<file path="config.mk">
export PLATFORM = asap7
export DESIGN_NAME = axi_slv_wr_responder
export DESIGN_NICKNAME = d
export VERILOG_FILES = /design/src/rtl/axi_tb_pkg.sv /design/src/rtl/sync_fifo.sv /design/src/rtl/axi_slv_wr_responder.sv
export SDC_FILE = /design/constraint.sdc
export NUM_CORES = 1
export LEC_CHECK = 0
export ABC_AREA = 1
export BUFFER_PORTS_ARGS = -buffer_cell BUFx2_ASAP7_75t_R
export CAP_MARGIN = 5
export CORE_ASPECT_RATIO = 1.25
export CORE_UTILIZATION = 30
export CORNER = BC
export CTS_CLUSTER_SIZE = 40
export DETAILED_ROUTE_END_ITERATION = 10
export PLACE_DENSITY_LB_ADDON = 0.25
export SLEW_MARGIN = 5
export SYNTH_ARGS = -nofsm -noshare
export SYNTH_HDL_FRONTEND = slang
export SYNTH_SLANG_ARGS = --single-unit
</file>
<file path="constraint.sdc">
# times in ps, capacitances in fF
create_clock -name aclk -period 360 [get_ports aclk]
set_input_delay 36 -clock aclk [delete_from_list [all_inputs] [get_ports aclk]]
set_output_delay 36 -clock aclk [all_outputs]
set_load 2 [all_outputs]
</file>
<file path="src/rtl/axi_tb_pkg.sv">
// Shared types for the AXI3 write responder: response codes, FIFO entry layouts, B FSM states.
// Entry field widths must match the responder's AXI_ADDR_W / AXI_ID_W parameters.
package axi_tb_pkg;

  localparam int PKG_ADDR_W = 32;
  localparam int PKG_ID_W   = 4;

  localparam logic [1:0] RESP_OKAY   = 2'b00;
  localparam logic [1:0] RESP_SLVERR = 2'b10;

  typedef struct packed {
    logic [PKG_ID_W-1:0]   id;
    logic [3:0]            len;
    logic [PKG_ADDR_W-1:0] addr;
  } aw_entry_t;

  typedef struct packed {
    logic [PKG_ID_W-1:0] id;
    logic [1:0]          resp;
  } b_entry_t;

  typedef enum logic [1:0] {
    B_IDLE,
    B_WAIT,
    B_RESP
  } b_state_t;

endpackage

</file>
<file path="src/rtl/sync_fifo.sv">
// Registered synchronous FIFO; head is combinational from storage, so a push is visible next cycle.
// DEPTH must be a power of 2 (>= 2); push when full and pop when empty are ignored.
module sync_fifo #(
  parameter int WIDTH = 8,
  parameter int DEPTH = 4
) (
  input  logic                     aclk,
  input  logic                     aresetn,
  input  logic                     clr,
  input  logic                     push,
  input  logic [WIDTH-1:0]         push_dat,
  input  logic                     pop,
  output logic [WIDTH-1:0]         head_dat,
  output logic                     full,
  output logic                     empty,
  output logic [$clog2(DEPTH):0]   count
);

  localparam int PTR_W = $clog2(DEPTH);
  localparam logic [PTR_W-1:0] PTR_ONE  = 1;
  localparam logic [PTR_W:0]   CNT_ONE  = 1;
  localparam logic [PTR_W:0]   CNT_FULL = DEPTH[PTR_W:0];

  logic [WIDTH-1:0] mem [DEPTH];
  logic [PTR_W-1:0] wr_ptr, rd_ptr;
  logic             push_ok, pop_ok;

  assign full     = (count == CNT_FULL);
  assign empty    = (count == '0);
  assign push_ok  = push && !full;
  assign pop_ok   = pop && !empty;
  assign head_dat = mem[rd_ptr];

  always_ff @(posedge aclk) begin
    if (push_ok) mem[wr_ptr] <= push_dat;
  end

  always_ff @(posedge aclk or negedge aresetn) begin
    if (!aresetn) begin
      wr_ptr <= '0;
      rd_ptr <= '0;
      count  <= '0;
    end else if (clr) begin
      wr_ptr <= '0;
      rd_ptr <= '0;
      count  <= '0;
    end else begin
      if (push_ok) wr_ptr <= wr_ptr + PTR_ONE;
      if (pop_ok)  rd_ptr <= rd_ptr + PTR_ONE;
      case ({push_ok, pop_ok})
        2'b10:   count <= count + CNT_ONE;
        2'b01:   count <= count - CNT_ONE;
        default: count <= count;
      endcase
    end
  end

endmodule

</file>
<file path="src/rtl/axi_slv_wr_responder.sv">
// AXI3 write slave: AW FIFO, in-order W checking, one B per burst after B_LATENCY idle cycles.
// Optional SLV_WR_RANDOM_BACKPRESSURE_EN gates AW/W ready with a free-running LFSR.
module axi_slv_wr_responder
  import axi_tb_pkg::*;
#(
  parameter int AXI_ADDR_W      = 32,
  parameter int AXI_ID_W        = 4,
  parameter int AXI_DATA_W      = 32,
  parameter int SLV_OSTDREQ_NUM = 4,
  parameter int B_LATENCY       = 2
) (
  input  logic                               aclk,
  input  logic                               aresetn,
  input  logic                               srst,
  input  logic                               in_awvalid,
  output logic                               out_awready,
  input  logic [AXI_ADDR_W-1:0]              in_awaddr,
  input  logic [3:0]                         in_awlen,
  input  logic [2:0]                         in_awsize,
  input  logic [1:0]                         in_awburst,
  input  logic [AXI_ID_W-1:0]                in_awid,
  input  logic [1:0]                         in_awlock,
  input  logic                               in_wvalid,
  output logic                               out_wready,
  input  logic                               in_wlast,
  input  logic [AXI_ID_W-1:0]                in_wid,
  input  logic [AXI_DATA_W-1:0]              in_wdata,
  input  logic [AXI_DATA_W/8-1:0]            in_wstrb,
  output logic                               out_bvalid,
  input  logic                               in_bready,
  output logic [AXI_ID_W-1:0]                out_bid,
  output logic [1:0]                         out_bresp,
  output logic                               out_err_pulse,
  output logic [$clog2(SLV_OSTDREQ_NUM):0]   out_ostd_cnt
);

  localparam logic [3:0] B_LAT4 = B_LATENCY[3:0];

  logic      rst_done;
  aw_entry_t aw_push_dat, aw_head;
  b_entry_t  b_push_dat, b_head;
  logic      aw_full, aw_empty, b_full, b_empty;
  logic [$clog2(SLV_OSTDREQ_NUM):0] b_cnt;
  logic      aw_hs, w_hs, b_pop;
  logic      burst_last, beat_err, burst_done;
  logic [1:0] burst_resp;
  logic [3:0] beat_cnt;
  logic      err_flag;
  b_state_t  b_state, b_nxt;
  logic [3:0] dly_cnt, dly_nxt;
  logic      unused_bits;

`ifdef SLV_WR_RANDOM_BACKPRESSURE_EN
  logic [15:0] lfsr;

  always_ff @(posedge aclk or negedge aresetn) begin
    if (!aresetn)  lfsr <= 16'hACE1;
    else if (srst) lfsr <= 16'hACE1;
    else           lfsr <= {lfsr[14:0], lfsr[15] ^ lfsr[13] ^ lfsr[12] ^ lfsr[10]};
  end

  assign out_awready = rst_done && !aw_full && lfsr[0];
  assign out_wready  = !aw_empty && !b_full && lfsr[1];
`else
  assign out_awready = rst_done && !aw_full;
  assign out_wready  = !aw_empty && !b_full;
`endif

  assign aw_hs = in_awvalid && out_awready;
  assign w_hs  = in_wvalid && out_wready;

  assign aw_push_dat.id   = in_awid;
  assign aw_push_dat.len  = in_awlen;
  assign aw_push_dat.addr = in_awaddr;

  // Completion is decided by the beat count alone; a wrong WLAST only marks the burst bad.
  assign burst_last = (beat_cnt == aw_head.len);
  assign beat_err   = (in_wid != aw_head.id) || (in_wlast != burst_last);
  assign burst_done = w_hs && burst_last;
  assign burst_resp = (err_flag || beat_err) ? RESP_SLVERR : RESP_OKAY;

  assign b_push_dat.id   = aw_head.id;
  assign b_push_dat.resp = burst_resp;

  sync_fifo #(.WIDTH($bits(aw_entry_t)), .DEPTH(SLV_OSTDREQ_NUM)) u_aw_fifo (
    .aclk     (aclk),
    .aresetn  (aresetn),
    .clr      (srst),
    .push     (aw_hs),
    .push_dat (aw_push_dat),
    .pop      (burst_done),
    .head_dat (aw_head),
    .full     (aw_full),
    .empty    (aw_empty),
    .count    (out_ostd_cnt)
  );

  sync_fifo #(.WIDTH($bits(b_entry_t)), .DEPTH(SLV_OSTDREQ_NUM)) u_b_fifo (
    .aclk     (aclk),
    .aresetn  (aresetn),
    .clr      (srst),
    .push     (burst_done),
    .push_dat (b_push_dat),
    .pop      (b_pop),
    .head_dat (b_head),
    .full     (b_full),
    .empty    (b_empty),
    .count    (b_cnt)
  );

  always_ff @(posedge aclk or negedge aresetn) begin
    if (!aresetn) begin
      rst_done      <= 1'b0;
      beat_cnt      <= '0;
      err_flag      <= 1'b0;
      out_err_pulse <= 1'b0;
    end else if (srst) begin
      rst_done      <= 1'b0;
      beat_cnt      <= '0;
      err_flag      <= 1'b0;
      out_err_pulse <= 1'b0;
    end else begin
      rst_done      <= 1'b1;
      out_err_pulse <= burst_done && (burst_resp == RESP_SLVERR);
      if (burst_done) begin
        beat_cnt <= '0;
        err_flag <= 1'b0;
      end else if (w_hs) begin
        beat_cnt <= beat_cnt + 4'd1;
        err_flag <= err_flag || beat_err;
      end
    end
  end

  always_ff @(posedge aclk or negedge aresetn) begin
    if (!aresetn) begin
      b_state <= B_IDLE;
      dly_cnt <= '0;
    end else if (srst) begin
      b_state <= B_IDLE;
      dly_cnt <= '0;
    end else begin
      b_state <= b_nxt;
      dly_cnt <= dly_nxt;
    end
  end

  // The IDLE cycle itself counts as one latency cycle, so WAIT leaves at count 2.
  always_comb begin
    b_nxt   = b_state;
    dly_nxt = dly_cnt;
    case (b_state)
      B_IDLE: begin
        if (!b_empty) begin
          if (B_LATENCY <= 1) begin
            b_nxt = B_RESP;
          end else begin
            b_nxt   = B_WAIT;
            dly_nxt = B_LAT4;
          end
        end
      end
      B_WAIT: begin
        dly_nxt = dly_cnt - 4'd1;
        if (dly_cnt <= 4'd2) b_nxt = B_RESP;
      end
      B_RESP: begin
        if (in_bready) b_nxt = B_IDLE;
      end
      default: b_nxt = B_IDLE;
    endcase
  end

  assign out_bvalid = (b_state == B_RESP);
  assign b_pop      = out_bvalid && in_bready;
  assign out_bid    = out_bvalid ? b_head.id : '0;
  assign out_bresp  = out_bvalid ? b_head.resp : RESP_OKAY;

  assign unused_bits = ^{in_awsize, in_awburst, in_awlock, in_wdata, in_wstrb, aw_head.addr, b_cnt};

endmodule

</file>
==> results.md, run 1 <==
- The share of synthesized flip-flops with an asynchronous set or reset is about a third.
- The I/O pin total is roughly 110.
- The worst ir drop on vdd is approximately 0.0028 V.
- The combined flip-flop and latch cell area is around 25 um^2.
- The via count of the first global-routing pass is slightly below 4000.
- The simple-gate share of the synthesized area is between 20% and 30%.
- The violation count after the first detailed-route iteration is 42.
- The most frequently used flop master after synthesis is DFFHQNx1_ASAP7_75t_R.
- After Yosys synthesis, full adders, half adders and majority gates account for 0% of the synthesized area.
- The internal power of the cells totals approximately 760 uW.
- The clock root buffer is BUFx4_ASAP7_75t_R.
- In this run the remaining antenna-violating nets after routing total 0.
- The number of failing hold endpoints at the final stage is 0.
- Detailed placement ended at an HPWL of 816 um.
- Summed over all nets, wire length on M4 after detailed routing comes to 56 um.
- In this run the critical register-to-register path is captured at u_b_fifo.mem[1][1].
- The maximum number of buffers from clock root to sink is 2.
- The M3 wirelength from detailed routing is slightly below 600 um.
- Counting instances, the worst hold path has a depth of 2.
- During placement, the flow inserted port buffers numbering 30.
- The critical path starts at u_aw_fifo.rd_ptr[0].
- In the final timing run, aggregate negative setup slack is 0 ps.
- The initial utilization of the core area, before any placement, comes to 30.6%.
- The switching power is approximately 390 uW.
- The part of the total power dissipated in combinational logic is roughly 35%.
- The clock slew seen by the registers of the worst setup and hold paths is approximately 19 ps.
- The highest attainable clock frequency is 3270 MHz.
- The global-route wire length before repair is ~1900 um.
- Sequential cells account for 41.3% of the total power.
- The H-tree was split into 3 levels.
- The total iterations of the first detailed-routing run is 4.
- The width of the chip is 15.0 um.
- After technology mapping, the gate count stands at a little under 500.
- The layout has a little over 1000 filler cells.
- For the pin with the worst max-slew slack, the measured transition is ~120 ps.
- Global routing finished with a remaining overflow of 0.
- The die is approximately 18 um tall.
- The critical path data required time is between 300 and 400 ps.
- The worst setup path is captured at a flip-flop.
- The mapped netlist covers 63.0 um^2.
- The largest family of logic cells by synthesized area is simple AND/OR/NAND/NOR gates.
- The leakage power total is 39.3 nW.
- The number of clock buffers added by TritonCTS is 9.
- The wire length per cell is around 1.7 um.
- Entering global routing, the biggest net connects 28 pins.
- The final max-slew violation count was 0.
- For this run, the number of Yosys warnings is 1.
- The slack of the worst reg-to-reg path is approximately 54 ps.
- The worst endpoint data arrival time is ~340 ps.
- The class of the most critical hold timing path is in -> reg.
- The total of endpoints with negative setup slack in the final report is 0.
- Routability-driven placement finished with a final weighted congestion of between 0.5 and 0.6.
- The hold buffer count at CTS is 1.
- Subtracting the final worst setup slack from the clock period gives 306 ps.
- The run finished with clean final reports.
- The distinct cell type count after synthesis is 36.
- The relative area change from synthesis to final layout is 11.9%.
- The depth of the worst register-to-register path is 11.
- The via density per instance is between 6 and 7.
- The number of antenna diodes in the final layout is 0.
- The CTS sink count is just under 80.
- After synthesis, flip-flops and latches occupy between 40% and 50% of the total area.
- The switching fraction of total power is 33.9%.
- The worst path uses between 80% and 90% of the clock period.
- The die footprint is 272 um^2.
- The overall via count from detail_route is 4017.
- Prior to clock tree synthesis, the placed netlist has a worst setup slack of roughly 65 ps.
- Of the total synthesized cell area, the portion taken by XOR and XNOR cells is around 2.0%.
- The tightest slew margin relative to the limit is 63.3%.
- The worst setup path is of the reg -> reg kind.
- Summing the areas of all compound-gate instances in the mapped netlist gives 24.8% of the synthesized area.
- The maximum fanout along the worst path is 27.
- The layout cell share with drive strength beyond 1 is between 20 and 25%.
- The power density normalized to cell area is 16300 nW/um^2.
- The post-synthesis area per instance is about 0.13 um^2.
- Post-CTS repair changed the size of 0 cells.
- The region available for standard cell placement spans between 200 and 250 um^2.
- The final routed DRC violation total is 0.
- The worst hold margin is slightly below 3 ps.
- The worst setup path is launched from a flip-flop.
- The net count reported at finish is about 640.
- For this block, the routed nets add up to around 1100 um of wire.
- The worst path meets setup with approximately 54 ps of slack.
- The number of setup buffers added after CTS is 0.
- The number of core rows is 59.
- The end point of the most critical hold path is u_aw_fifo.mem[1][37].
- Setup repair after global routing left no endpoint under its margin.
- TritonCTS built the clock tree.
- On the final layout, the worst clock skew is about 3.2 ps.
- The all-layer global routing usage is between 5 and 6%.
- The beginning of the worst hold path is in_awid[1].
- The register bit total from synthesis is roughly 80.
- The tool flagged a number of max-cap violations equal to 0.
- The startpoint identified for the worst register-to-register timing path is u_aw_fifo.rd_ptr[0].
- The clock network power share is 24.1%.
- The insertion delay of the later-clocked pin in the worst-skew pair is between 40 and 50 ps.
- In the final routing, the length of wire on M2 measures between 400 and 500 um.
- The area taken by multi-input logic gates is between 30 and 40 um^2.
per-layer routing:
metal,vias to the layer above,GRT usage [%],part of all wire (%)
M7,-,0,0
M6,0,0,0
M5,0,2.41,3.8
M4,35,1.38,5.1
M3,137,11.6,53
M2,2187,10.5,38
M1,1658,-,-
registers in the layout (all words and copies together) (netlist names), 3 cells and up:
name and flops:
u_aw_fifo.count 3, u_b_fifo.count 3, beat_cnt 4, dly_cnt 4
u_aw_fifo.mem 32, u_b_fifo.mem 20
logic make-up after synthesis:
| group | count (synthesis) |
|---|---|
| AOI/OAI and AO/OA | 155 |
| xor gates and xnor gates | 8 |
| buffers and inverters | 78 |
| DFF | 79 |
| other | 2 |
| and+or+nand+nor | 168 |
stage by stage:
| stage | util (%) | area (um^2) | power, mW | cells |
|---|---|---|---|---|
| 3_3_place_gp | 33.0 | 67.8 | 0.881 | 645 |
| 4_1_cts | 34.1 | 70.2 | 1.16 | 662 |
| 6_report | 34.3 | 70.4 | 1.15 | 665 |
| 2_1_floorplan | - | 64.1 | 0.845 | 516 |
| 5_1_grt | 34.3 | 70.4 | 1.19 | 665 |
| 3_5_place_dp | 33.0 | 67.8 | 0.885 | 645 |
power by group through the flow:
stage	Combinational (mW)	Clock [mW]	Sequential [mW]
after floorplan	0.370	0	0.475
after global placement	0.395	0	0.486
after detailed placement	0.399	0	0.486
after CTS	0.401	0.284	0.475
after global routing	0.421	0.293	0.480
final	0.399	0.278	0.475
Yosys cell counts, types with 6 or more instances:
library cell | count | area share (%)
NAND2x1_ASAP7_75t_R | 25 | 3.5
AOI21x1_ASAP7_75t_R | 17 | 3.1
AO21x2_ASAP7_75t_R | 16 | 2.6
INVx1_ASAP7_75t_R | 52 | 3.6
OAI21x1_ASAP7_75t_R | 26 | 4.8
DFFHQNx1_ASAP7_75t_R | 52 | 24
AND3x1_ASAP7_75t_R | 20 | 2.8
BUFx2_ASAP7_75t_R | 13 | 1.5
DFFASRHQNx1_ASAP7_75t_R | 27 | 16
AO21x1_ASAP7_75t_R | 76 | 11
XOR2x2_ASAP7_75t_R | 6 | 1.5
NOR2x1_ASAP7_75t_R | 90 | 13
AND2x2_ASAP7_75t_R | 12 | 1.7
NAND2x2_ASAP7_75t_R | 7 | 1.6
OA21x2_ASAP7_75t_R | 12 | 1.9
worst max-delay path, cell delays in order (launching register included):
cell and delay (ps):
DFFASRHQNx1_ASAP7_75t_R 53, BUFx3_ASAP7_75t_R 36, NAND2x1_ASAP7_75t_R 28, INVx1_ASAP7_75t_R 10, NOR2x1_ASAP7_75t_R 13, OAI21x1_ASAP7_75t_R 9, NAND2x1_ASAP7_75t_R 15, NAND2x2_ASAP7_75t_R 12
NOR3x2_ASAP7_75t_R 22, AND3x1_ASAP7_75t_R 51, NOR2x1_ASAP7_75t_R 17, AOI21x1_ASAP7_75t_R 12
worst max path at each step:
stage / to / slack, ps / depth (start not counted)
after floorplan: u_b_fifo.mem[3][2] / 116 / 13
after global placement: u_b_fifo.mem[1][3] / 65 / 11
after detailed placement: u_b_fifo.mem[1][3] / 65 / 11
after CTS: u_b_fifo.mem[1][1] / 62 / 11
after global routing: u_b_fifo.mem[0][1] / 43 / 11
final: u_b_fifo.mem[1][1] / 54 / 11
final cells by class:
class                           count  share of cell area (%)
Tap cell                          118                    4.89
Clock inverter                      2                   0.248
Timing Repair Buffer               37                    3.89
Tie cell                           28                    1.74
Sequential cell                    79                    36.1
Multi-Input combinational cell    331                    46.6
Inverter                           56                    3.56
Clock buffer                       14                    3.04
cells in the final DEF (no fill, tap or decap):
master / n
NOR2x1_ASAP7_75t_R: 90
AO21x1_ASAP7_75t_R: 76
INVx1_ASAP7_75t_R: 52
DFFHQNx1_ASAP7_75t_R: 52
BUFx2_ASAP7_75t_R: 34
DFFASRHQNx1_ASAP7_75t_R: 27
TIEHIx1_ASAP7_75t_R: 27
OAI21x1_ASAP7_75t_R: 26
NAND2x1_ASAP7_75t_R: 25
AND3x1_ASAP7_75t_R: 20
AOI21x1_ASAP7_75t_R: 17
AO21x2_ASAP7_75t_R: 16
AND2x2_ASAP7_75t_R: 12
OA21x2_ASAP7_75t_R: 12
BUFx4_ASAP7_75t_R: 9
NAND2x2_ASAP7_75t_R: 7
XOR2x2_ASAP7_75t_R: 6
INVx2_ASAP7_75t_R: 4
OR2x2_ASAP7_75t_R: 4
AND2x4_ASAP7_75t_R: 3
OA211x2_ASAP7_75t_R: 3
BUFx4f_ASAP7_75t_R: 3
BUFx3_ASAP7_75t_R: 3
AOI22x1_ASAP7_75t_R: 2
XNOR2x2_ASAP7_75t_R: 2
OAI22x1_ASAP7_75t_R: 2
BUFx24_ASAP7_75t_R: 2
NOR3x2_ASAP7_75t_R: 1
AND4x1_ASAP7_75t_R: 1
NAND3x2_ASAP7_75t_R: 1
NOR3x1_ASAP7_75t_R: 1
OR4x1_ASAP7_75t_R: 1
NAND3x1_ASAP7_75t_R: 1
NOR2x2_ASAP7_75t_R: 1
AO22x1_ASAP7_75t_R: 1
TIELOx1_ASAP7_75t_R: 1
INVx5_ASAP7_75t_R: 1
INVx3_ASAP7_75t_R: 1
Power figures use the tool's default switching activity.
==> run 2, diff against run 1 <==
ABC_AREA = default   (was 1)
GPL_ROUTABILITY_DRIVEN = 0   (was default)
==> results.md, run 2 <==
- The slew of the pin with the lowest slew margin is approximately 140 ps.
- The final max-slew violation count came to 0.
- The post-synthesis area per instance is about 0.13 um^2.
- The most common cell in the netlist is INVx1_ASAP7_75t_R.
- The post-route setup TNS is 0 ps.
- The post-route minimum period is between 300 and 400 ps.
- Excluding fillers, the count of instances in the completed layout stands at between 600 and 700.
- The tool flagged a number of max-cap violations equal to 0.
- Along the worst path, the maximum fanout reaches 18.
- After layout, the worst path uses a little over four fifths of the clock period.
- In this run the power density over the cells is 12900 nW/um^2.
- The largest area contributor in the synthesized netlist is DFFHQNx1_ASAP7_75t_R.
- The placed instance count is around 620.
- The all-layer global routing usage is between 5 and 6%.
- The root buffer cell chosen for the clock tree is BUFx4_ASAP7_75t_R.
- The commonest non-fill, non-tap cell in the layout is INVx1_ASAP7_75t_R.
- The post-synthesis instance total is approximately 470.
- STA classifies the critical path endpoint as a flip-flop.
- The final wirelength is 1100 um.
- The insertion delay of the later-clocked pin in the worst-skew pair is between 40 and 50 ps.
- The slowest cell on the critical path is DFFASRHQNx1_ASAP7_75t_R.
- By area the synthesized netlist is led by DFFHQNx1_ASAP7_75t_R 25%, DFFASRHQNx1_ASAP7_75t_R 17%, AO21x1_ASAP7_75t_R 6.9%, NOR2x1_ASAP7_75t_R 6.0%, NAND2x1_ASAP7_75t_R 5.4%.
- In the final layout, the registers with the most flip-flops are u_aw_fifo.mem x32, u_b_fifo.mem x20.
- In this run, the number of DRC markers left after iteration 0 of detailed routing was 76.
- The maximum number of buffers from clock root to sink is 2.
- The layout cell share with drive strength beyond 1 is between 20 and 30%.
- The share of the yosys chip area belonging to registers is 41.5%.
- The total inserted antenna cells is 0.
- The H-tree depth is 3.
- The die footprint is 265 um^2.
- The flow ran to the end, and the final reports show no timing, DRC or antenna violations.
- The wire length per cell is about 1.7 um.
- The worst setup path category is reg -> reg.
- The width of the chip is approximately 15 um.
- The synthesized netlist occupies a cell area of around 61 um^2.
- The cell class contributing the biggest share of worst-path delay is simple AND/OR/NAND/NOR gates.
- The total iterations of the first detailed-routing run is 2.
- The final routed DRC violation total is 0.
- Sorting the synthesized cells by how often they occur yields 63 x INVx1_ASAP7_75t_R, 52 x DFFHQNx1_ASAP7_75t_R, 48 x AO21x1_ASAP7_75t_R, 42 x NOR2x1_ASAP7_75t_R, 38 x NAND2x1_ASAP7_75t_R.
- The number of flip-flops in the largest register is 32.
- Using the TritonRoute via totals, the vias-per-cell ratio works out to 6.29.
- The highest attainable clock frequency is between 3000 and 4000 MHz.
- Traced cell by cell, the critical path runs through OA211x2, OR3x1, AO211x2, OR3x1, AND2x2, OA211x2.
- The first global-routing pass estimated 1780 um of wire.
- The library cells used most frequently in the layout, excluding fill and tap cells, are 63 x INVx1_ASAP7_75t_R, 52 x DFFHQNx1_ASAP7_75t_R, 48 x AO21x1_ASAP7_75t_R, 42 x NOR2x1_ASAP7_75t_R, 38 x NAND2x1_ASAP7_75t_R.
- The HPWL after detailed placement is between 700 and 800 um.
- u_aw_fifo.mem holds more flip-flops than any other register.
- The I/O pin total is about 110.
- The most frequently used flop master after synthesis is DFFHQNx1_ASAP7_75t_R.
- The number of failing hold endpoints at the final stage is 0.
- Summing the areas of all fa, ha and maj instances in the mapped netlist gives 0% of the synthesized area.
- The min-delay analysis places its worst path in the category in -> reg.
- The count of input and output buffers is 30.
- The total buffers and inverters traversed by the critical path is 0.
- The via count of the first global-routing pass is 3867.
- The largest single stage delay on the critical path is between 80 and 90 ps.
- After the last flow step, the layout net total stands at roughly 600.
- The number of core rows is 58.
- After floorplanning, the core was sized to cover ~200 um^2.
- STA puts the critical path data required time at roughly 400 ps.
- The yosys synthesis warning count is 1.
- After Yosys synthesis, XOR and XNOR cells account for around 2.6% of the synthesized area.
- The worst endpoint data arrival time is between 300 and 400 ps.
- Summing the areas of all compound-gate instances in the mapped netlist gives between 20% and 30% of the synthesized area.
- Setup repair after global routing left no endpoint under its margin.
- The worst setup path is launched from a flip-flop.
- Counting distinct cell types in the post-synthesis netlist gives 33.
- Of all flip-flops after synthesis, the portion carrying an async set or reset was between 30% and 40%.
- The starting utilization of the core area is between 30% and 40%.
- Compared with the post-synthesis result, the final layout area differs by 10.4%.
- The number of setup buffers added after CTS is 0.
- The simple-gate share of the synthesized area is between 20 and 25%.
- The worst ir drop on vdd is 0.00285 V.
- Clock-pin slew was measured on the worst setup and hold paths at between 15 and 20 ps.
- Counting every sink on the clock net gives 79.
- The largest net degree at the start of global routing is 29.
- On the final layout, the worst clock skew is 2.80 ps.
- Clock tree synthesis inserted a total of 9 buffers.
- In this run the static leakage power is approximately 38 nW.
- The total of endpoints with negative setup slack in the final report is 0.
- The largest family of logic cells by synthesized area is simple AND/OR/NAND/NOR gates.
- After global routing the overflow that remains totals 0.
- The overall via count from detail_route is 4012.
- The TritonCTS clock tree is built.
- The tightest slew margin relative to the limit is between 50% and 60%.
- From bottom edge to top edge, the die measures about 18 um.
- The portion of synthesized cell area occupied by the leading cell type is between 20 and 25%.
- The detail route stage leaves a number of antenna-violating nets equal to 0.
- After synthesis the netlist holds a flip-flop and latch count of a little under 80.
run 2: cells by family (layout without fill, tap and decap cells):
group,Yosys count,after routing
AO/OA/AOI/OAI,129,129
XOR/XNOR,10,10
buffers and inverters,86,113
flip-flops,79,79
other,2,28
AND/OR/NAND/NOR,163,163
run 2: path summary, 6_finish.rpt:
| path | start | to | slack (ps) | depth (start not counted) |
|---|---|---|---|---|
| min reg2reg | dly_cnt[3] | dly_cnt[3] | 43 | 1 |
| max reg2reg | u_aw_fifo.rd_ptr[1] | beat_cnt[0] | 55 | 6 |
| max in group asynchronous | aresetn | u_aw_fifo.rd_ptr[1] | 327 | 2 |
| min | in_awlen[3] | u_aw_fifo.mem[0][35] | 3 | 2 |
| min in group asynchronous | aresetn | dly_cnt[3] | 8 | 2 |
| max | u_aw_fifo.rd_ptr[1] | beat_cnt[0] | 55 | 6 |
run 2: layout make-up:
type	instances	area, um^2
fill	1013	132
multi-input combinational	302	30.4
sequential	79	25.4
tap	116	3.38
inverter	63	2.76
timing repair buffer	34	2.58
clock buffer	14	1.71
tie	28	1.22
clock inverter	2	0.146
run 2: worst register-to-register path, stage by stage (launching register included):
cell,delay (ps)
DFFASRHQNx1_ASAP7_75t_R,85
OA211x2_ASAP7_75t_R,49
OR3x1_ASAP7_75t_R,26
AO211x2_ASAP7_75t_R,26
OR3x1_ASAP7_75t_R,61
AND2x2_ASAP7_75t_R,33
OA211x2_ASAP7_75t_R,23
run 2: metal layers:
| layer | vias up | wire [um] | global-route usage [%] |
|---|---|---|---|
| M1 | 1641 | - | - |
| M2 | 2206 | 432 | 11.0 |
| M3 | 131 | 569 | 11.3 |
| M4 | 34 | 60 | 1.32 |
| M5 | 0 | 37 | 2.24 |
| M6 | 0 | 0 | 0 |
| M7 | - | 0 | 0 |
run 2: report_power, final:
| group | internal [mW] | switching (mW) | leakage (nW) |
|---|---|---|---|
| Combinational | 0.122 | 0.103 | 25.8 |
| Sequential | 0.371 | 0.0410 | 10.6 |
| Clock | 0.119 | 0.115 | 1.48 |
| Total | 0.612 | 0.260 | 37.8 |
run 2: repair_timing:
item,in CTS,in global routing
resized for setup,0,0
hold endpoints to repair,2,0
setup endpoints to repair,0,0
hold buffers,1,0
run 2: stage by stage:
stage	total power, mW	setup slack, ps	cell area [um^2]	util, %	hold slack [ps]
6_report	0.872	54.5	67.6	33.9	3.34
5_1_grt	0.901	47.5	67.6	33.9	0.140
4_1_cts	0.878	56.1	67.6	33.9	1.76
3_5_place_dp	0.648	60.7	65.6	32.9	43.3
3_3_place_gp	0.646	61.9	65.6	32.9	42.5
2_1_floorplan	0.620	111	62.3	-	19.1
